Note: the PDK is modified. The flow below ran on IHP SG13G2 with a modified .lib file, in which the cells' delays, pin capacitances and power were randomly rescaled. The results are therefore not those of the original IHP SG13G2. The other PDK files (.lef, .gds, wire RC) are unchanged.

[src/rtl/seg_pkg.sv]
// Shared seven-segment encoding table and bit order, used by both the
// segment encoder and the segment reader so the two directions stay in step.
package seg_pkg;

    // Bit positions inside the 7-bit {a,b,c,d,e,f,g} segment vector.
    localparam int SEG_A_BIT = 6;
    localparam int SEG_B_BIT = 5;
    localparam int SEG_C_BIT = 4;
    localparam int SEG_D_BIT = 3;
    localparam int SEG_E_BIT = 2;
    localparam int SEG_F_BIT = 1;
    localparam int SEG_G_BIT = 0;

    localparam logic [6:0] SEG_0     = 7'h7E;
    localparam logic [6:0] SEG_1     = 7'h30;
    localparam logic [6:0] SEG_2     = 7'h6D;
    localparam logic [6:0] SEG_3     = 7'h79;
    localparam logic [6:0] SEG_4     = 7'h33;
    localparam logic [6:0] SEG_5     = 7'h5B;
    localparam logic [6:0] SEG_6     = 7'h5F;
    localparam logic [6:0] SEG_7     = 7'h70;
    localparam logic [6:0] SEG_8     = 7'h7F;
    localparam logic [6:0] SEG_9     = 7'h7B;
    localparam logic [6:0] SEG_BLANK = 7'h00;

    typedef struct packed {
        logic       legal;
        logic [3:0] bcd;
    } seg_dec_t;

    // Forward direction, kept next to the table the reader decodes against.
    function automatic logic [6:0] bcd_to_seg(input logic [3:0] d);
        case (d)
            4'd0:    bcd_to_seg = SEG_0;
            4'd1:    bcd_to_seg = SEG_1;
            4'd2:    bcd_to_seg = SEG_2;
            4'd3:    bcd_to_seg = SEG_3;
            4'd4:    bcd_to_seg = SEG_4;
            4'd5:    bcd_to_seg = SEG_5;
            4'd6:    bcd_to_seg = SEG_6;
            4'd7:    bcd_to_seg = SEG_7;
            4'd8:    bcd_to_seg = SEG_8;
            4'd9:    bcd_to_seg = SEG_9;
            default: bcd_to_seg = SEG_BLANK;
        endcase
    endfunction

endpackage

[src/rtl/seg_to_bcd.sv]
// Combinational seven-segment pattern to BCD decoder; any pattern outside
// the ten digit shapes is reported as illegal.
module seg_to_bcd
    import seg_pkg::*;
(
    input  logic [6:0] seg,
    output logic       legal,
    output logic [3:0] bcd
);

    seg_dec_t dec;

    always_comb begin
        dec = '{legal: 1'b1, bcd: 4'd0};
        case (seg)
            SEG_0:   dec.bcd = 4'd0;
            SEG_1:   dec.bcd = 4'd1;
            SEG_2:   dec.bcd = 4'd2;
            SEG_3:   dec.bcd = 4'd3;
            SEG_4:   dec.bcd = 4'd4;
            SEG_5:   dec.bcd = 4'd5;
            SEG_6:   dec.bcd = 4'd6;
            SEG_7:   dec.bcd = 4'd7;
            SEG_8:   dec.bcd = 4'd8;
            SEG_9:   dec.bcd = 4'd9;
            default: dec.legal = 1'b0;
        endcase
    end

    assign legal = dec.legal;
    assign bcd   = dec.bcd;

endmodule

[src/rtl/seg_reader.sv]
// Recovers the BCD digits shown on a scanned seven-segment display bus,
// committing a digit only after its pattern has been stable for STABLE cycles.
module seg_reader
    import seg_pkg::*;
#(
    parameter int DIGITS     = 4,
    parameter int STABLE     = 4,
    parameter int ACTIVE_LOW = 0
) (
    input  logic                  clock,
    input  logic                  reset,
    input  logic [6:0]            seg,
    input  logic [DIGITS-1:0]     dig_sel,
    input  logic                  err_clear,
    output logic [4*DIGITS-1:0]   bcd,
    output logic [DIGITS-1:0]     digit_valid,
    output logic                  update,
    output logic                  error
);

    localparam int             CW       = $clog2(STABLE + 1);
    localparam logic [CW-1:0]  CNT_MAX  = CW'(STABLE);
    localparam logic [CW-1:0]  CNT_LAST = CW'(STABLE - 1);

    logic [6:0]          s_seg_q, s_seg_d;
    logic [DIGITS-1:0]   s_sel_q, s_sel_d;
    logic [CW-1:0]       cnt_q, cnt_d;
    logic [4*DIGITS-1:0] bcd_q, bcd_d;
    logic [DIGITS-1:0]   valid_q, valid_d;
    logic                update_q, update_d;
    logic                error_q, error_d;

    logic                same;
    logic                commit;
    logic                sel_none;
    logic                sel_multi;
    logic                new_err;
    logic                dec_legal;
    logic [3:0]          dec_bcd;

    seg_to_bcd u_dec (
        .seg   (s_seg_q),
        .legal (dec_legal),
        .bcd   (dec_bcd)
    );

    always_comb begin
        s_seg_d   = (ACTIVE_LOW != 0) ? ~seg : seg;
        s_sel_d   = (ACTIVE_LOW != 0) ? ~dig_sel : dig_sel;
        same      = (s_seg_d == s_seg_q) && (s_sel_d == s_sel_q);

        cnt_d     = cnt_q;
        if (!same)
            cnt_d = '0;
        else if (cnt_q != CNT_MAX)
            cnt_d = cnt_q + CW'(1);

        // Only the STABLE-1 -> STABLE step commits, so a held input commits once.
        commit    = same && (cnt_q == CNT_LAST);
        sel_none  = (s_sel_q == '0);
        sel_multi = (s_sel_q & (s_sel_q - DIGITS'(1))) != '0;

        bcd_d     = bcd_q;
        valid_d   = valid_q;
        update_d  = 1'b0;
        new_err   = 1'b0;

        if (commit && !sel_none) begin
            if (sel_multi) begin
                new_err = 1'b1;
            end else if (dec_legal) begin
                update_d = 1'b1;
                for (int i = 0; i < DIGITS; i++) begin
                    if (s_sel_q[i]) begin
                        bcd_d[4*i +: 4] = dec_bcd;
                        valid_d[i]      = 1'b1;
                    end
                end
            end else begin
                new_err = 1'b1;
                for (int i = 0; i < DIGITS; i++) begin
                    if (s_sel_q[i])
                        valid_d[i] = 1'b0;
                end
            end
        end

        // A fresh error outranks a simultaneous clear.
        if (new_err)
            error_d = 1'b1;
        else if (err_clear)
            error_d = 1'b0;
        else
            error_d = error_q;
    end

    always_ff @(posedge clock) begin
        if (reset) begin
            s_seg_q  <= '0;
            s_sel_q  <= '0;
            cnt_q    <= '0;
            bcd_q    <= '0;
            valid_q  <= '0;
            update_q <= 1'b0;
            error_q  <= 1'b0;
        end else begin
            s_seg_q  <= s_seg_d;
            s_sel_q  <= s_sel_d;
            cnt_q    <= cnt_d;
            bcd_q    <= bcd_d;
            valid_q  <= valid_d;
            update_q <= update_d;
            error_q  <= error_d;
        end
    end

    assign bcd         = bcd_q;
    assign digit_valid = valid_q;
    assign update      = update_q;
    assign error       = error_q;

endmodule

[config.mk]
export PLATFORM = ihp-sg13g2
export DESIGN_NAME = seg_reader
export DESIGN_NICKNAME = d
export VERILOG_FILES = /design/src/rtl/seg_pkg.sv /design/src/rtl/seg_to_bcd.sv /design/src/rtl/seg_reader.sv
export SDC_FILE = /design/constraint.sdc
export NUM_CORES = 1
export LEC_CHECK = 0
export BUFFER_PORTS_ARGS = -buffer_cell sg13g2_buf_2
export CAP_MARGIN = 40
export CORE_MARGIN = 25
export CORE_UTILIZATION = 51
export DETAILED_ROUTE_END_ITERATION = 10
export GPL_ROUTABILITY_DRIVEN = 0
export GPL_TIMING_DRIVEN = 0
export LIB_FILES = /design/modified/sg13g2_stdcell_typ_1p20V_25C.lib
export PLACE_DENSITY = 0.76
export SLEW_MARGIN = 15
export SYNTH_ARGS = -nofsm -noshare
export SYNTH_HDL_FRONTEND = slang
export SYNTH_HIERARCHICAL = 1
export SYNTH_SLANG_ARGS = --single-unit
export TNS_END_PERCENT = 50
[constraint.sdc]
create_clock -name clock -period 1.7 [get_ports clock]
set_clock_uncertainty 0.15 [all_clocks]
set_input_delay 0 -clock clock [delete_from_list [all_inputs] [get_ports clock]]
set_output_delay 0 -clock clock [all_outputs]
set_load 0.05 [all_outputs]
[ihp-sg13g2_excerpts/config.mk]
# Excerpt of ihp-sg13g2/config.mk
# The design's config.mk overrides what is set with ?=.
export DONT_USE_CELLS += \
sg13g2_lgcp_1 \
sg13g2_sighold \
sg13g2_slgcp_1 \
sg13g2_dfrbp_2
export IO_PLACER_V ?= Metal2
export IO_PLACER_H ?= Metal3
export MIN_ROUTING_LAYER    ?= Metal2
export MAX_ROUTING_LAYER    ?= Metal5
[ihp-sg13g2_excerpts/tech.lef]
# Excerpt of ihp-sg13g2/lef/sg13g2_tech.lef
LAYER Metal2
  TYPE ROUTING ;
  DIRECTION VERTICAL ;
  PITCH 0.48 ;
  WIDTH 0.20 ;
END Metal2
LAYER Metal3
  TYPE ROUTING ;
  DIRECTION HORIZONTAL ;
  PITCH 0.42 ;
  WIDTH 0.20 ;
END Metal3
LAYER Metal4
  TYPE ROUTING ;
  DIRECTION VERTICAL ;
  PITCH 0.48 ;
  WIDTH 0.20 ;
END Metal4
LAYER Metal5
  TYPE ROUTING ;
  DIRECTION HORIZONTAL ;
  PITCH 0.42 ;
  WIDTH 0.20 ;
END Metal5
# Excerpt of ihp-sg13g2/lef/sg13g2_stdcell.lef
SITE CoreSite
  CLASS CORE ;
  SIZE 0.48 BY 3.78 ;
END CoreSite
[ihp-sg13g2_excerpts/setRC.tcl]
# Excerpt of ihp-sg13g2/setRC.tcl
# kohm/um and pF/um, for estimates until the routed wires are extracted.
set_layer_rc -layer Metal2 -resistance 2.53519E-03 -capacitance 1.69121E-04
set_layer_rc -layer Metal3 -resistance 1.54329E-03 -capacitance 1.82832E-04
set_layer_rc -layer Metal4 -resistance 6.31424E-04 -capacitance 1.66454E-04
set_layer_rc -layer Metal5 -resistance 6.84051E-04 -capacitance 8.57431E-05
set_wire_rc -signal -resistance 2.07259E-03 -capacitance 1.73072E-04
set_wire_rc -clock -resistance 2.48603E-03 -capacitance 1.44812E-04
[ihp-sg13g2_excerpts/modified/cells.lib]
/* Modified .lib (not the original IHP SG13G2 values) */
/* Excerpt of the modified library that the flow read. Cells: for some kinds of gate, the type with
   the most instances after synthesis of run 1. Some cells of the worst setup path after layout of
   run 1 are included. Some of that path's arcs have their delay table, with only the index points
   near the path's slews and loads. Where several tables fit an arc's edges, the slowest sets its
   delay; tables that set no delay on this path are left out. Further tables are examples, with
   their first few index points only. Everything else is left out. */
/* /design/modified/sg13g2_stdcell_typ_1p20V_25C.lib (modified) */
library (sg13g2_stdcell_typ_1p20V_25C) {
  delay_model : table_lookup;
  capacitive_load_unit (1,pf);
  leakage_power_unit : "1pW";
  time_unit : "1ns";
  voltage_unit : "1V";
  nom_voltage : 1.2;
  power_lut_template (POWER_7x7ds1) {
    variable_1 : input_transition_time;
    variable_2 : total_output_net_capacitance;
  }
  lu_table_template (TIMING_DELAY_7x7ds1) {
    variable_1 : input_net_transition;
    variable_2 : total_output_net_capacitance;
  }
  power_lut_template (passive_POWER_7x1ds1) {
    variable_1 : input_transition_time;
  }
  cell (sg13g2_a21oi_1) {
    area : 9.072;
    cell_leakage_power : 120.201;
    pin (Y) {
      direction : "output";
      function : "!((A1*A2)+B1)";
      max_capacitance : 0.3;
    }
    pin (A1) {
      direction : "input";
      capacitance : 0.00241114;
      rise_capacitance : 0.00238874;
      fall_capacitance : 0.00243354;
    }
    pin (A2) {
      direction : "input";
      capacitance : 0.00243959;
      rise_capacitance : 0.00247666;
      fall_capacitance : 0.00240253;
    }
    pin (B1) {
      direction : "input";
      capacitance : 0.00230263;
      rise_capacitance : 0.00235904;
      fall_capacitance : 0.00224623;
    }
  }
  cell (sg13g2_a221oi_1) {
    area : 14.5152;
    pin (Y) {
      direction : "output";
      function : "!((A1*A2)+(B1*B2)+C1)";
      max_capacitance : 0.3;
      timing () {
        related_pin : "B1";
        timing_sense : negative_unate;
        timing_type : combinational;
        when : "(A1 * !A2 * B2 * !C1)";
        cell_fall (TIMING_DELAY_7x7ds1) {
          index_1 ("0.0186, 0.0966");
          index_2 ("0.001, 0.0234");
          values ( \
            "0.0493546, 0.151786", \
            "0.083414, 0.197496" \
          );
        }
      }
    }
    pin (A1) {
      direction : "input";
      capacitance : 0.00237324;
      rise_capacitance : 0.002353;
      fall_capacitance : 0.00239348;
    }
    pin (A2) {
      direction : "input";
      capacitance : 0.00240198;
      rise_capacitance : 0.00244061;
      fall_capacitance : 0.00236335;
    }
    pin (B1) {
      direction : "input";
      capacitance : 0.00233962;
      rise_capacitance : 0.00233297;
      fall_capacitance : 0.00234628;
    }
    pin (B2) {
      direction : "input";
      capacitance : 0.00241647;
      rise_capacitance : 0.0024682;
      fall_capacitance : 0.00236475;
    }
    pin (C1) {
      direction : "input";
      capacitance : 0.00228472;
      rise_capacitance : 0.0023467;
      fall_capacitance : 0.00222274;
    }
  }
  cell (sg13g2_and2_1) {
    area : 9.072;
    cell_leakage_power : 155.499;
    pin (X) {
      direction : "output";
      function : "(A*B)";
      max_capacitance : 0.3;
      timing () {
        related_pin : "B";
        timing_sense : positive_unate;
        timing_type : combinational;
        cell_rise (TIMING_DELAY_7x7ds1) {
          index_1 ("0.0186, 0.0966");
          index_2 ("0.001, 0.0234");
          values ( \
            "0.0800768, 0.157869", \
            "0.115014, 0.193698" \
          );
        }
      }
    }
    pin (A) {
      direction : "input";
      capacitance : 0.00211032;
      rise_capacitance : 0.00211183;
      fall_capacitance : 0.00210881;
    }
    pin (B) {
      direction : "input";
      capacitance : 0.00210498;
      rise_capacitance : 0.00214928;
      fall_capacitance : 0.00206067;
    }
  }
  cell (sg13g2_buf_1) {
    area : 7.2576;
    cell_leakage_power : 158.856;
    pin (X) {
      direction : "output";
      function : "A";
      max_capacitance : 0.3;
    }
    pin (A) {
      direction : "input";
      capacitance : 0.00258026;
      rise_capacitance : 0.00261371;
      fall_capacitance : 0.00254682;
    }
  }
  cell (sg13g2_buf_2) {
    area : 9.072;
    pin (X) {
      direction : "output";
      function : "A";
      max_capacitance : 0.6;
      timing () {
        related_pin : "A";
        timing_sense : positive_unate;
        timing_type : combinational;
        cell_rise (TIMING_DELAY_7x7ds1) {
          index_1 ("0.0186, 0.0966, 0.174, 0.3294");
          index_2 ("0.001, 0.0468");
          values ( \
            "0.0555076, 0.12494", \
            "0.0925733, 0.163076", \
            "0.116556, 0.188525", \
            "0.151264, 0.22742" \
          );
        }
      }
    }
    pin (A) {
      direction : "input";
      capacitance : 0.00298596;
      rise_capacitance : 0.00303582;
      fall_capacitance : 0.00293609;
    }
  }
  cell (sg13g2_dfrbpq_1) {
    area : 48.9888;
    cell_leakage_power : 347.151;
    pin (Q) {
      direction : "output";
      function : "IQ";
      max_capacitance : 0.3;
    }
    pin (CLK) {
      direction : "input";
      capacitance : 0.00274198;
      rise_capacitance : 0.00293966;
      fall_capacitance : 0.00251136;
      internal_power () {
        rise_power (passive_POWER_7x1ds1) {
          index_1 ("0.0186, 0.0966");
          values ( \
            "0.0169016, 0.0163106" \
          );
        }
      }
    }
    pin (D) {
      direction : "input";
      capacitance : 0.00140542;
      rise_capacitance : 0.00139543;
      fall_capacitance : 0.00141542;
    }
    pin (RESET_B) {
      direction : "input";
      capacitance : 0.00503579;
      rise_capacitance : 0.00504562;
      fall_capacitance : 0.0050276;
    }
    ff (IQ,IQN) {
      clear : "RESET_B'";
      clocked_on : "CLK";
      next_state : "D";
    }
  }
  cell (sg13g2_dfrbpq_2) {
    area : 50.8032;
    pin (Q) {
      direction : "output";
      function : "IQ";
      max_capacitance : 0.6;
      timing () {
        related_pin : "CLK";
        timing_sense : non_unate;
        timing_type : rising_edge;
        cell_rise (TIMING_DELAY_7x7ds1) {
          index_1 ("0.0186, 0.0966, 0.174");
          index_2 ("0.001, 0.0468");
          values ( \
            "0.200975, 0.287094", \
            "0.246034, 0.332142", \
            "0.276858, 0.362947" \
          );
        }
      }
    }
    pin (CLK) {
      direction : "input";
      capacitance : 0.00275127;
      rise_capacitance : 0.00294928;
      fall_capacitance : 0.00252025;
    }
    pin (D) {
      direction : "input";
      capacitance : 0.00140905;
      rise_capacitance : 0.0013992;
      fall_capacitance : 0.00141891;
    }
    pin (RESET_B) {
      direction : "input";
      capacitance : 0.00507941;
      rise_capacitance : 0.00508967;
      fall_capacitance : 0.00507087;
    }
    ff (IQ,IQN) {
      clear : "RESET_B'";
      clocked_on : "CLK";
      next_state : "D";
    }
  }
  cell (sg13g2_inv_1) {
    area : 5.4432;
    cell_leakage_power : 80.0141;
    pin (Y) {
      direction : "output";
      function : "!(A)";
      max_capacitance : 0.3;
      timing () {
        related_pin : "A";
        timing_sense : negative_unate;
        timing_type : combinational;
        cell_rise (TIMING_DELAY_7x7ds1) {
          index_1 ("0.0186, 0.0966");
          index_2 ("0.001, 0.0234, 0.039");
          values ( \
            "0.0275567, 0.113762, 0.171704", \
            "0.0533768, 0.170688, 0.230938" \
          );
        }
      }
    }
    pin (A) {
      direction : "input";
      capacitance : 0.0025807;
      rise_capacitance : 0.00262728;
      fall_capacitance : 0.00253414;
    }
  }
  cell (sg13g2_mux2_1) {
    area : 18.144;
    cell_leakage_power : 224.168;
    pin (X) {
      direction : "output";
      function : "(!S*A0)+(S*A1)";
      max_capacitance : 0.3;
      timing () {
        related_pin : "S";
        timing_sense : negative_unate;
        timing_type : combinational;
        when : "(A0 * !A1)";
        cell_fall (TIMING_DELAY_7x7ds1) {
          index_1 ("0.0186, 0.0966");
          index_2 ("0.001, 0.0234");
          values ( \
            "0.11643, 0.171935", \
            "0.144473, 0.199917" \
          );
        }
      }
      internal_power () {
        related_pin : "S";
        rise_power (POWER_7x7ds1) {
          index_1 ("0.0186, 0.0966, 0.174");
          index_2 ("0.001, 0.0234, 0.039");
          values ( \
            "0.0171551, 0.0178744, 0.0179264", \
            "0.0169825, 0.0176653, 0.0177757", \
            "0.0169235, 0.0174725, 0.017589" \
          );
        }
      }
    }
    pin (A0) {
      direction : "input";
      capacitance : 0.00328105;
      rise_capacitance : 0.00333115;
      fall_capacitance : 0.00323093;
    }
    pin (A1) {
      direction : "input";
      capacitance : 0.00340384;
      rise_capacitance : 0.00345374;
      fall_capacitance : 0.00335394;
    }
    pin (S) {
      direction : "input";
      capacitance : 0.00595937;
      rise_capacitance : 0.00601398;
      fall_capacitance : 0.00590476;
    }
  }
  cell (sg13g2_nand3_1) {
    area : 9.072;
    cell_leakage_power : 104.622;
    pin (Y) {
      direction : "output";
      function : "!(A*B*C)";
      max_capacitance : 0.3;
      timing () {
        related_pin : "A";
        timing_sense : negative_unate;
        timing_type : combinational;
        cell_fall (TIMING_DELAY_7x7ds1) {
          index_1 ("0.0186, 0.0966");
          index_2 ("0.001, 0.0234, 0.039");
          values ( \
            "0.0360223, 0.147799, 0.224111", \
            "0.0569249, 0.178006, 0.254753" \
          );
        }
      }
    }
    pin (A) {
      direction : "input";
      capacitance : 0.00319654;
      rise_capacitance : 0.00323647;
      fall_capacitance : 0.00315662;
    }
    pin (B) {
      direction : "input";
      capacitance : 0.00334053;
      rise_capacitance : 0.00345755;
      fall_capacitance : 0.00322352;
    }
    pin (C) {
      direction : "input";
      capacitance : 0.00330688;
      rise_capacitance : 0.00344128;
      fall_capacitance : 0.00317248;
    }
  }
  cell (sg13g2_nor2b_1) {
    area : 9.072;
    cell_leakage_power : 188.874;
    pin (Y) {
      direction : "output";
      function : "!(A+!B_N)";
      max_capacitance : 0.3;
      internal_power () {
        related_pin : "B_N";
        rise_power (POWER_7x7ds1) {
          index_1 ("0.0186, 0.0966, 0.174");
          index_2 ("0.001, 0.0234");
          values ( \
            "0.0044095, 0.00457853", \
            "0.00430881, 0.00452517", \
            "0.00427511, 0.00447384" \
          );
        }
      }
    }
    pin (A) {
      direction : "input";
      capacitance : 0.00312812;
      rise_capacitance : 0.0032072;
      fall_capacitance : 0.00304905;
    }
    pin (B_N) {
      direction : "input";
      capacitance : 0.00242455;
      rise_capacitance : 0.00245686;
      fall_capacitance : 0.00239224;
    }
  }
  cell (sg13g2_nor4_2) {
    area : 21.7728;
    pin (Y) {
      direction : "output";
      function : "!(A+B+C+D)";
      max_capacitance : 0.6;
      timing () {
        related_pin : "D";
        timing_sense : negative_unate;
        timing_type : combinational;
        cell_rise (TIMING_DELAY_7x7ds1) {
          index_1 ("0.0186, 0.0966");
          index_2 ("0.001, 0.0468");
          values ( \
            "0.0734738, 0.401099", \
            "0.102114, 0.431327" \
          );
        }
      }
    }
    pin (A) {
      direction : "input";
      capacitance : 0.006162;
      rise_capacitance : 0.00609081;
      fall_capacitance : 0.00623318;
    }
    pin (B) {
      direction : "input";
      capacitance : 0.00611736;
      rise_capacitance : 0.0060988;
      fall_capacitance : 0.00613592;
    }
    pin (C) {
      direction : "input";
      capacitance : 0.0060691;
      rise_capacitance : 0.00609916;
      fall_capacitance : 0.00603905;
    }
    pin (D) {
      direction : "input";
      capacitance : 0.00592135;
      rise_capacitance : 0.00611899;
      fall_capacitance : 0.00572371;
    }
  }
  cell (sg13g2_o21ai_1) {
    area : 9.072;
    cell_leakage_power : 178.562;
    pin (Y) {
      direction : "output";
      function : "!((A1+A2)*B1)";
      max_capacitance : 0.3;
      timing () {
        related_pin : "A1";
        timing_sense : negative_unate;
        timing_type : combinational;
        cell_rise (TIMING_DELAY_7x7ds1) {
          index_1 ("0.0186, 0.0966, 0.174");
          index_2 ("0.001, 0.0234");
          values ( \
            "0.0735256, 0.24599", \
            "0.104883, 0.281635", \
            "0.125272, 0.312142" \
          );
        }
      }
    }
    pin (A1) {
      direction : "input";
      capacitance : 0.00259609;
      rise_capacitance : 0.00266742;
      fall_capacitance : 0.00252477;
    }
    pin (A2) {
      direction : "input";
      capacitance : 0.00257226;
      rise_capacitance : 0.00271621;
      fall_capacitance : 0.00242832;
    }
    pin (B1) {
      direction : "input";
      capacitance : 0.00247142;
      rise_capacitance : 0.00254071;
      fall_capacitance : 0.00240212;
    }
  }
  cell (sg13g2_or2_2) {
    area : 10.8864;
    cell_leakage_power : 179.887;
    pin (X) {
      direction : "output";
      function : "(A+B)";
      max_capacitance : 0.6;
      timing () {
        related_pin : "A";
        timing_sense : positive_unate;
        timing_type : combinational;
        cell_rise (TIMING_DELAY_7x7ds1) {
          index_1 ("0.0186, 0.0966, 0.174");
          index_2 ("0.001, 0.0468");
          values ( \
            "0.0739009, 0.153388", \
            "0.120015, 0.200355", \
            "0.151517, 0.234236" \
          );
        }
      }
    }
    pin (A) {
      direction : "input";
      capacitance : 0.00223504;
      rise_capacitance : 0.00222438;
      fall_capacitance : 0.00224572;
    }
    pin (B) {
      direction : "input";
      capacitance : 0.0020781;
      rise_capacitance : 0.00212579;
      fall_capacitance : 0.00203041;
    }
  }
  cell (sg13g2_tiehi) {
    area : 7.2576;
    cell_leakage_power : 52.8402;
    pin (L_HI) {
      direction : "output";
      function : "1";
    }
  }
  cell (sg13g2_xnor2_1) {
    area : 14.5152;
    cell_leakage_power : 253.197;
    pin (Y) {
      direction : "output";
      function : "!(A^B)";
      max_capacitance : 0.3;
      timing () {
        related_pin : "A";
        timing_sense : non_unate;
        timing_type : combinational;
        cell_rise (TIMING_DELAY_7x7ds1) {
          index_1 ("0.0186, 0.0966");
          index_2 ("0.001, 0.0234, 0.039");
          values ( \
            "0.0587478, 0.201328, 0.298455", \
            "0.0884928, 0.23607, 0.333589" \
          );
        }
      }
    }
    pin (A) {
      direction : "input";
      capacitance : 0.00601532;
      rise_capacitance : 0.00605083;
      fall_capacitance : 0.0059798;
    }
    pin (B) {
      direction : "input";
      capacitance : 0.00544449;
      rise_capacitance : 0.00546728;
      fall_capacitance : 0.0054217;
    }
  }
}
# results with the modified .lib
# The excerpt's cells in the synthesized netlist of run 1

Instances and area:

| cell type        | count | total area (um2) |
|---|---|---|
| nor2b_1          | 37    | 335.7 |
| dfrbpq_1         | 36    | 1,763.6 |
| mux2_1           | 20    | 362.9 |
| nand3_1          | 11    | 99.8 |
| xnor2_1          | 7     | 101.6 |
| inv_1            | 7     | 38.1 |
| nor4_2           | 6     | 130.6 |
| and2_1           | 5     | 45.4 |
| a21oi_1          | 4     | 36.3 |
| o21ai_1          | 4     | 36.3 |
| buf_1            | 4     | 29.0 |
| a221oi_1         | 1     | 14.5 |
| or2_2            | 1     | 10.9 |
| buf_2            | 1     | 9.1 |
| tiehi            | 1     | 7.3 |
| other types (16) | 51    | 547.9 |
| all cells        | 196   | 3,568.8 |

# Slew, load and delay along the final worst setup path of run 1

Loads are pin plus wire capacitance. Wire resistance can move a delay away from a plain table lookup.

Kind: register to register
Clock arrival at the launching flip-flop: 0.2219 ns

Arcs:

| cell type | arc    | transitions | wire delay to the input (ns) | input slew (ns) | load capacitance (pF) | cell delay (ns) |
|---|---|---|---|---|---|---|
| dfrbpq_2  | CLK->Q | rise->rise  | 0.0000                       | 0.0389          | 0.0418                | 0.2891 |
| and2_1    | A->X   | rise->rise  | 0.0005                       | 0.1135          | 0.0121                | 0.1555 |
| and2_1    | B->X   | rise->rise  | 0.0000                       | 0.0698          | 0.0066                | 0.1224 |
| a221oi_1  | B1->Y  | rise->fall  | 0.0001                       | 0.0448          | 0.0059                | 0.0840 |
| a22oi_1   | B2->Y  | fall->rise  | 0.0001                       | 0.0947          | 0.0055                | 0.1127 |
| buf_2     | A->X   | rise->rise  | 0.0000                       | 0.0954          | 0.0260                | 0.1302 |
| nand3_1   | A->Y   | rise->fall  | 0.0006                       | 0.0634          | 0.0077                | 0.0832 |
| nor4_2    | D->Y   | fall->rise  | 0.0001                       | 0.0879          | 0.0086                | 0.1535 |
| buf_2     | A->X   | rise->rise  | 0.0001                       | 0.1642          | 0.0229                | 0.1476 |
| mux2_1    | S->X   | rise->fall  | 0.0003                       | 0.0596          | 0.0058                | 0.1430 |

Arrival time: 1.6450 ns
Required time: 1.6396 ns
Setup slack: -0.0054 ns

# results with the modified .lib
==> results.sh, run 1 <==
export IMPL_synth_xor_area_frac=0.0529
export IMPL_place_inst=274
export IMPL_fanout_violations=0
export IMPL_drt_initial_drc_count=68
export IMPL_final_cell_area_sq_um=4820
export IMPL_yosysWarnings=4
export IMPL_arrival_ns=1.64
export IMPL_viasPerCell=5.16
export IMPL_yosysSeqAreaShare=0.494
export IMPL_rows=21
export IMPL_critPathCaptureType="flip-flop"
export IMPL_io_buffers=35
export IMPL_synth_comb_area_leader="simple AND/OR/NAND/NOR gates"
export IMPL_wl_um=6900
export IMPL_finalSetupViolCount=3
export IMPL_violations="setup timing"
export IMPL_dpl_hpwl_um=5090
export IMPL_antenna_left=0
export IMPL_grt_pass1_vias=1757
export IMPL_run_status="finished with violations"
export IMPL_worst_hold_slack_ns=0.182
export IMPL_synth_compound_area_share=0.0417
export IMPL_die_area_sq_um=17900
export IMPL_area_growth_pct=35.2
export IMPL_critPathLaunchType="flip-flop"
export IMPL_fin_cells=323
export IMPL_report_final_hold_viol_count=0
export IMPL_ys_seq_elements=36
export IMPL_cts_tree="done"
export IMPL_timing_critical_path_fanout_max=8
export IMPL_synthTopCellsByArea="dfrbpq_1, mux2_1, nor2b_1, nor4_2, xnor2_1"
export IMPL_synth_most_common_cell="nor2b_1"
export IMPL_synthCells=196
export IMPL_layout_drive_gt1_share=0.251
export IMPL_fmax_mhz=586
export IMPL_syn_avg_cell_area_sq_um=18.2
export IMPL_cts_sinks=36
export IMPL_dieHeight_um=134
export IMPL_drv_slew=0
export IMPL_worstMarginPinSlew_ns=0.295
export IMPL_overflow=0
export IMPL_fin_util=0.732
export IMPL_drt_pass1_iter_count=4
export IMPL_netlist_top_cell_by_area="dfrbpq_1"
export IMPL_nets=335
export IMPL_rr_worst_depth=9
export IMPL_start_util=0.541
export IMPL_fin_ws_ns=-0.00543
export IMPL_clock_latency_ns=0.22
export IMPL_grt_usage=0.0552
export IMPL_numCtsBuffers=9
export IMPL_wl_per_cell_um=21.3
export IMPL_clk_pin_slew_worst_paths_ns=0.04
export IMPL_min_period_ns=1.71
export IMPL_placed_area_sq_um=4200
export IMPL_ys_flop_type="dfrbpq_1"
export IMPL_total_leakage_power_nw=139
export IMPL_htreeDepth=3
export IMPL_fp_dieW_um=134
export IMPL_grt_first_pass_wirelength_um=10900
export IMPL_cap_violations=0
export IMPL_tns_ns=-0.00795
export IMPL_root_buffer="buf_4"
export IMPL_core_sq_um=6590
export IMPL_holdPathStages=4
export IMPL_crit_type="reg2reg"
export IMPL_taps=0
export IMPL_ios=36
export IMPL_drcViolationCount=0
export IMPL_period_share=1.00
export IMPL_hp_class="in2reg"
export IMPL_maxSlewHeadroom=0.882
export IMPL_synth_top_area_share=0.494
export IMPL_synth_simple_area_share=0.275
export IMPL_antenna_found_initial=0
export IMPL_wl_metal2_um=3800
export IMPL_rsz0062_at_grt="yes"
export IMPL_clock_path_buffers=2
export IMPL_cp_required_ns=1.64
export IMPL_power_density_nw_per_um2=535
export IMPL_synth_cell_type_count=31
export IMPL_metal4_length_um=273
export IMPL_n_antenna_cell=0
export IMPL_synth_common_cells="nor2b_1, dfrbpq_1, mux2_1"
export IMPL_dr_wl_metal3_um=2820
export IMPL_via_count=1668
export IMPL_ir_drop_mv=5.61
export IMPL_grt_max_degree=9
export IMPL_synthMuxAreaShare=0.113
export IMPL_synth_area_sq_um=3570
-- power by group --
group / switching (mW) / internal (mW)
combinational: 0.0698 / 0.109
sequential: 0.0144 / 1.77
clock: 0.190 / 0.424
total: 0.274 / 2.31
-- final timing paths --
path / start / endpoint / slack, ns
setup / recovery: s_seg_q[1] / bcd[12] / -0.005
hold / removal: err_clear / error / 0.18
setup reg to reg: s_seg_q[1] / bcd[12] / -0.005
hold reg to reg: error / error / 0.19
-- metrics by stage --
step	power [mW]	setup WS [ns]
global placement	1.91	-0.189
detailed placement	1.92	-0.256
floorplan	1.88	0.0626
finish	2.58	-0.00543
global route	2.65	-0.122
CTS	2.58	0.000503
-- worst max-delay path, stage by stage, from the launching register on --
cell and delay (ns):
dfrbpq_2 0.29, and2_1 0.16, and2_1 0.12, a221oi_1 0.08
a22oi_1 0.11, buf_2 0.13, nand3_1 0.08, nor4_2 0.15
buf_2 0.15, mux2_1 0.14
-- sequential cells by signal (all words and copies together), names as in the netlist --
signal / cells
bcd: 16
cnt_q: 3
digit_valid: 4
error: 1
s_seg_q: 7
s_sel_q: 4
update: 1
-- final cells by class --
class	instances	area [sq um]
Sequential cell	36	1780
Fill cell	318	1770
Multi-Input combinational cell	147	1740
Timing Repair Buffer	79	804
Tie cell	36	261
Clock buffer	13	167
Buffer	5	38.1
Inverter	7	38.1
-- per-layer routing --
| layer | global-route usage | share of wire |
|---|---|---|
| Metal5 | 0 | 0 |
| Metal3 | 0.0850 | 0.41 |
| Metal2 | 0.142 | 0.55 |
| Metal4 | 0 | 0.040 |
-- cells by family after synthesis --
family | Yosys count
DFF | 36
and+or+nand+nor | 98
buffers and inverters | 12
muxes | 22
AOI/OAI and AO/OA | 14
other | 1
xor gates and xnor gates | 13
-- what timing repair did --
| item | in CTS | in global routing |
|---|---|---|
| hold buffers | 14 | 0 |
| setup buffers | 10 | 12 |
| hold endpoints to repair | 19 | 0 |
| gates resized for setup | 9 | 9 |
| pin swaps | 6 | 9 |
| setup endpoints to repair | 20 | 21 |
-- placed cells by master (no fill, tap or decap), drive strengths merged --
master / instances
nor3: 7
nor4: 10
inv: 7
and3: 2
mux2: 22
nand2: 7
a21oi: 5
or2: 2
tiehi: 36
dlygate4sd3: 14
a221oi: 1
o21ai: 4
nand4: 3
a22oi: 2
a21o: 2
buf: 83
and2: 5
and4: 2
nand3: 11
nor2b: 37
xnor2: 7
dfrbpq: 36
xor2: 6
nor2: 10
nand2b: 2
No activity file was read; power rests on OpenSTA's default activity.
==> run 2, diff against run 1 <==
--- a/config.mk
+++ b/config.mk
@@ -5,9 +5,10 @@
 export SDC_FILE = /design/constraint.sdc
 export NUM_CORES = 1
 export LEC_CHECK = 0
+export ABC_CLOCK_PERIOD_IN_PS = 1700
 export BUFFER_PORTS_ARGS = -buffer_cell sg13g2_buf_2
 export CAP_MARGIN = 40
-export CORE_MARGIN = 25
+export CORE_MARGIN = 20
 export CORE_UTILIZATION = 51
 export DETAILED_ROUTE_END_ITERATION = 10
 export GPL_ROUTABILITY_DRIVEN = 0
# results with the modified .lib
==> results.sh, run 2 (same netlist as run 1, synthesis figures left out) <==
export IMPL_tns_ns=-0.0650
export IMPL_fmax_mhz=581
export IMPL_drt_initial_drc_count=120
export IMPL_final_common_cell="buf_2"
export IMPL_dieHeight_um=124
export IMPL_fill_cells=293
export IMPL_crit_start="s_seg_q[4]"
export IMPL_fin_cells=316
export IMPL_antenna_found_initial=0
export IMPL_root_buffer="buf_4"
export IMPL_grt_usage=0.0607
export IMPL_period_share=1.01
export IMPL_holdPathEnd="s_seg_q[6]"
export IMPL_multi_input_area_sq_um=1730
export IMPL_violations="setup timing"
export IMPL_timing_critical_path_fanout_max=7
export IMPL_critPathLaunchType="flip-flop"
export IMPL_fin_util=0.722
export IMPL_drv_slew=0
export IMPL_wl_um=6630
export IMPL_min_delay_start="seg[6]"
export IMPL_io_buffers=35
export IMPL_reg2reg_setup_slack_ns=-0.02
export IMPL_grt_pass1_vias=1772
export IMPL_worstMarginPinSlew_ns=0.277
export IMPL_ios=36
export IMPL_metal2_usage=0.155
export IMPL_clock_path_buffers=2
export IMPL_crit_type="reg2reg"
export IMPL_power_density_nw_per_um2=542
export IMPL_antenna_left=0
export IMPL_dpl_hpwl_um=4680
export IMPL_die_area_sq_um=15300
export IMPL_cts_tree="done"
export IMPL_htreeDepth=3
export IMPL_layout_common_cells="buf_2, nor2b_1, tiehi"
export IMPL_final_cell_area_sq_um=4760
export IMPL_placed_area_sq_um=4200
export IMPL_total_leakage_power_nw=146
export IMPL_ir_drop_mv=4.22
export IMPL_critPathCaptureType="flip-flop"
export IMPL_clk_pin_slew_worst_paths_ns=0.04
export IMPL_area_growth_pct=33.4
export IMPL_cts_sinks=36
export IMPL_taps=0
export IMPL_place_inst=274
export IMPL_min_period_ns=1.72
export IMPL_largest_reg_flops=16
export IMPL_report_final_hold_viol_count=0
export IMPL_start_util=0.541
export IMPL_numCtsBuffers=9
export IMPL_wl_per_cell_um=21.0
export IMPL_run_status="finished with violations"
export IMPL_nets=328
export IMPL_cap_violations=0
export IMPL_n_antenna_cell=0
export IMPL_viasPerCell=5.30
export IMPL_drt_pass1_iter_count=4
export IMPL_worst_hold_slack_ns=0.172
export IMPL_fin_ws_ns=-0.0222
export IMPL_grt_busiest_layer="Metal2"
export IMPL_hp_class="in2reg"
export IMPL_globalRoutemetal3Util=0.0953
export IMPL_ff_latch_area_sq_um=1770
export IMPL_maxSlewHeadroom=0.890
export IMPL_rsz0062_at_grt="yes"
export IMPL_drcViolationCount=0
export IMPL_core_sq_um=6590
export IMPL_grt_max_degree=9
export IMPL_rr_worst_depth=9
export IMPL_grt_first_pass_wirelength_um=10400
export IMPL_holdPathStages=3
export IMPL_place_ws_ns=-0.231
export IMPL_finalPower_mw=2.58
export IMPL_layout_drive_gt1_share=0.237
export IMPL_grt_use_metal4=0
export IMPL_overflow=0
export IMPL_arrival_ns=1.66
export IMPL_r2r_start="s_seg_q[4]"
export IMPL_finalSetupViolCount=3
export IMPL_fanout_violations=0
export IMPL_clock_latency_ns=0.23
export IMPL_fp_dieW_um=124
export IMPL_via_count=1674
export IMPL_rows=21
export IMPL_r2r_end="bcd[8]"
export IMPL_cp_required_ns=1.64
## run 2: changes by cell type in the layout (fill, tap and decap cells not counted)
| cell | before | now |
|---|---|---|
| dfrbpq_2 | 7 | 3 |
| nor2_2 | 3 | 1 |
| buf_1 | 26 | 19 |
| dfrbpq_1 | 29 | 33 |
| nor2_1 | 7 | 9 |
## run 2: worst max path at each step
| stage | cells after the start | end | slack, ns |
|---|---|---|---|
| finish | 9 | bcd[8] | -0.02 |
| global route | 10 | bcd[10] | -0.13 |
| CTS | 10 | bcd[8] | 0.0004 |
| detailed placement | 8 | bcd[11] | -0.23 |
| global placement | 7 | bcd[10] | -0.18 |
| floorplan | 7 | bcd[10] | 0.06 |
## run 2: what timing repair did
action                                 4_1_cts  5_1_grt
pin swaps                                    6        8
setup buffers                                9        6
gates cloned                                 0        0
hold buffers                                14        0
gates resized for setup                     10        2
setup endpoints to repair                   20       17
endpoints found under the hold margin       20        0
## run 2: power breakdown
part           total, mW  internal (mW)  switching, mW
combinational      0.174          0.104         0.0694
clock              0.622          0.424          0.198
sequential          1.78           1.77         0.0139
total               2.58           2.30          0.281
## run 2: final cells by class
cell class / instances / area share
sequential: 36 / 0.372
timing repair buffer: 72 / 0.158
multi-input combinational: 147 / 0.364
clock buffer: 13 / 0.0351
buffer: 5 / 0.00801
tie: 36 / 0.0549
inverter: 7 / 0.00801
## run 2: worst max-delay path, cell delays in order, from the launching register on
cell,delay (ns)
dfrbpq_2,0.28
and2_1,0.16
and2_1,0.13
a221oi_1,0.09
a22oi_1,0.11
buf_2,0.13
nand3_1,0.09
nor4_2,0.16
buf_2,0.15
mux2_1,0.14
## run 2: layer usage
metal | part of all wire | wire length (um)
Metal2 | 0.54 | 3590
Metal3 | 0.43 | 2840
Metal4 | 0.031 | 205
Metal5 | 0 | 0
==> run 3, diff against run 2 <==
--- a/config.mk
+++ b/config.mk
@@ -10,6 +10,7 @@
 export CAP_MARGIN = 40
 export CORE_MARGIN = 20
 export CORE_UTILIZATION = 51
+export CTS_BUF_LIST = sg13g2_buf_16
 export DETAILED_ROUTE_END_ITERATION = 10
 export GPL_ROUTABILITY_DRIVEN = 0
 export GPL_TIMING_DRIVEN = 0
# results with the modified .lib
==> results.sh, run 3 (same netlist as run 1, synthesis figures left out) <==
export IMPL_period_share=0.999
export IMPL_arrival_ns=1.57
export IMPL_cp_required_ns=1.57
export IMPL_total_leakage_power_nw=142
export IMPL_rsz0062_at_grt="yes"
export IMPL_cts_sinks=36
export IMPL_antenna_found_initial=0
export IMPL_io_buffers=35
export IMPL_min_delay_start="error"
export IMPL_cp_common_cell="buf_2"
export IMPL_finalPower_mw=3.64
export IMPL_htreeDepth=3
export IMPL_dr_wl_metal3_um=2880
export IMPL_layout_drive_gt1_share=0.236
export IMPL_critPathLaunchType="flip-flop"
export IMPL_r2r_start="s_seg_q[1]"
export IMPL_hp_class="reg2reg"
export IMPL_ios=36
export IMPL_cap_violations=0
export IMPL_fp_dieW_um=124
export IMPL_crit_type="reg2reg"
export IMPL_dieHeight_um=124
export IMPL_fmax_mhz=589
export IMPL_place_inst=274
export IMPL_clk_pin_slew_worst_paths_ns=0.02
export IMPL_metal4_length_um=168
export IMPL_nets=330
export IMPL_clock_latency_ns=0.17
export IMPL_ir_drop_mv=9.46
export IMPL_fin_util=0.767
export IMPL_tns_ns=0
export IMPL_placed_area_sq_um=4200
export IMPL_die_area_sq_um=15300
export IMPL_timing_critical_path_fanout_max=8
export IMPL_largest_reg_flops=16
export IMPL_report_final_hold_viol_count=0
export IMPL_drcViolationCount=0
export IMPL_worstMarginPinSlew_ns=0.276
export IMPL_run_status="finished, final reports clean"
export IMPL_taps=0
export IMPL_drt_pass1_iter_count=4
export IMPL_finalSetupViolCount=0
export IMPL_rows=21
export IMPL_grt_usage=0.0614
export IMPL_via_count=1730
export IMPL_area_growth_pct=41.6
export IMPL_n_antenna_cell=0
export IMPL_core_sq_um=6590
export IMPL_viasPerCell=5.44
export IMPL_cp_slowest_cell="dfrbpq_2"
export IMPL_grt_pass1_vias=1782
export IMPL_fanout_violations=0
export IMPL_overflow=0
export IMPL_min_period_ns=1.70
export IMPL_drt_initial_drc_count=92
export IMPL_dpl_hpwl_um=4680
export IMPL_critPathCaptureType="flip-flop"
export IMPL_final_cell_area_sq_um=5050
export IMPL_critical_path_max_stage_delay_ns=0.26
export IMPL_final_common_cell="buf_2"
export IMPL_maxSlewHeadroom=0.890
export IMPL_wl_per_cell_um=21.4
export IMPL_power_density_nw_per_um2=721
export IMPL_wl_um=6810
export IMPL_numCtsBuffers=9
export IMPL_fin_cells=318
export IMPL_cts_tree="done"
export IMPL_grt_max_degree=9
export IMPL_start_util=0.541
export IMPL_crit_chain="and2_2 > and2_1 > a221oi_1 > a22oi_1 > buf_2 > nand3_1 > nor4_2 > buf_2 > mux2_1"
export IMPL_layout_common_cells="buf_2, nor2b_1, tiehi"
export IMPL_antenna_left=0
export IMPL_clock_path_buffers=2
export IMPL_drv_slew=0
export IMPL_root_buffer="buf_16"
export IMPL_fill_cells=278
export IMPL_grt_first_pass_wirelength_um=10500
export IMPL_wl_metal2_um=3750
export IMPL_crit_start="s_seg_q[1]"
[run 3: changes by cell type in the layout (fill, tap and decap cells not counted)]
| cell | change |
|---|---|
| and2_1 | -1 |
| and2_2 | +1 |
| buf_1 | +2 |
| buf_16 | +9 |
| buf_2 | -4 |
| buf_4 | -10 |
| buf_8 | +1 |
| dfrbpq_1 | -2 |
| dfrbpq_2 | +2 |
| inv_1 | +4 |
| nor2b_1 | -1 |
| nor2b_2 | +1 |
[run 3: routing by layer]
layer / up-vias / share of wire / global-route usage
Metal1: 912 / - / -
Metal2: 785 / 0.55 / 0.153
Metal3: 33 / 0.42 / 0.0987
Metal4: 0 / 0.025 / 0
Metal5: - / 0 / 0
[run 3: where the power goes]
part,internal [mW],switching (mW)
logic,0.108,0.0704
registers,1.78,0.0139
clock network,1.37,0.298
total,3.26,0.382
[run 3: critical path: cells and delay by family (launching register included)]
family / cells / cell delay (ns)
and+or+nand+nor: 4 / 0.52
muxes: 1 / 0.14
AOI/OAI and AO/OA: 2 / 0.20
DFF: 1 / 0.26
buffers and inverters: 2 / 0.28
[run 3: stage by stage]
| step | setup slack [ns] | hold slack, ns |
|---|---|---|
| global placement | -0.181 | 0.0363 |
| global route | -0.0773 | 0.219 |
| floorplan | 0.0626 | -0.0417 |
| finish | 0.00218 | 0.189 |
| detailed placement | -0.231 | 0.0395 |
| CTS | 0.00376 | 0.188 |
[run 3: timing repair]
action / CTS / global route
endpoints found under the hold margin: 13 / 0
setup buffers: 9 / 8
resized for setup: 9 / 8
setup endpoints to repair: 20 / 17
pin swaps: 6 / 7
hold buffers: 14 / 0
[run 3: worst paths after layout]
kind              cells past startpoint  endpoint  slack, ns
hold reg to reg                       2     error       0.19
setup reg to reg                      9    bcd[8]      0.002
setup / recovery                      9    bcd[8]      0.002
hold / removal                        2     error       0.19
[run 3: area by class of cell]
class                           count  area (sq um)  area share
Timing Repair Buffer               74           777       0.154
Inverter                            7          38.1     0.00754
Multi-Input combinational cell    147          1740       0.344
Clock buffer                        9           408      0.0808
Tie cell                           36           261      0.0517
Sequential cell                    36          1770       0.351
Buffer                              5          38.1     0.00754
Clock inverter                      4          21.8     0.00431
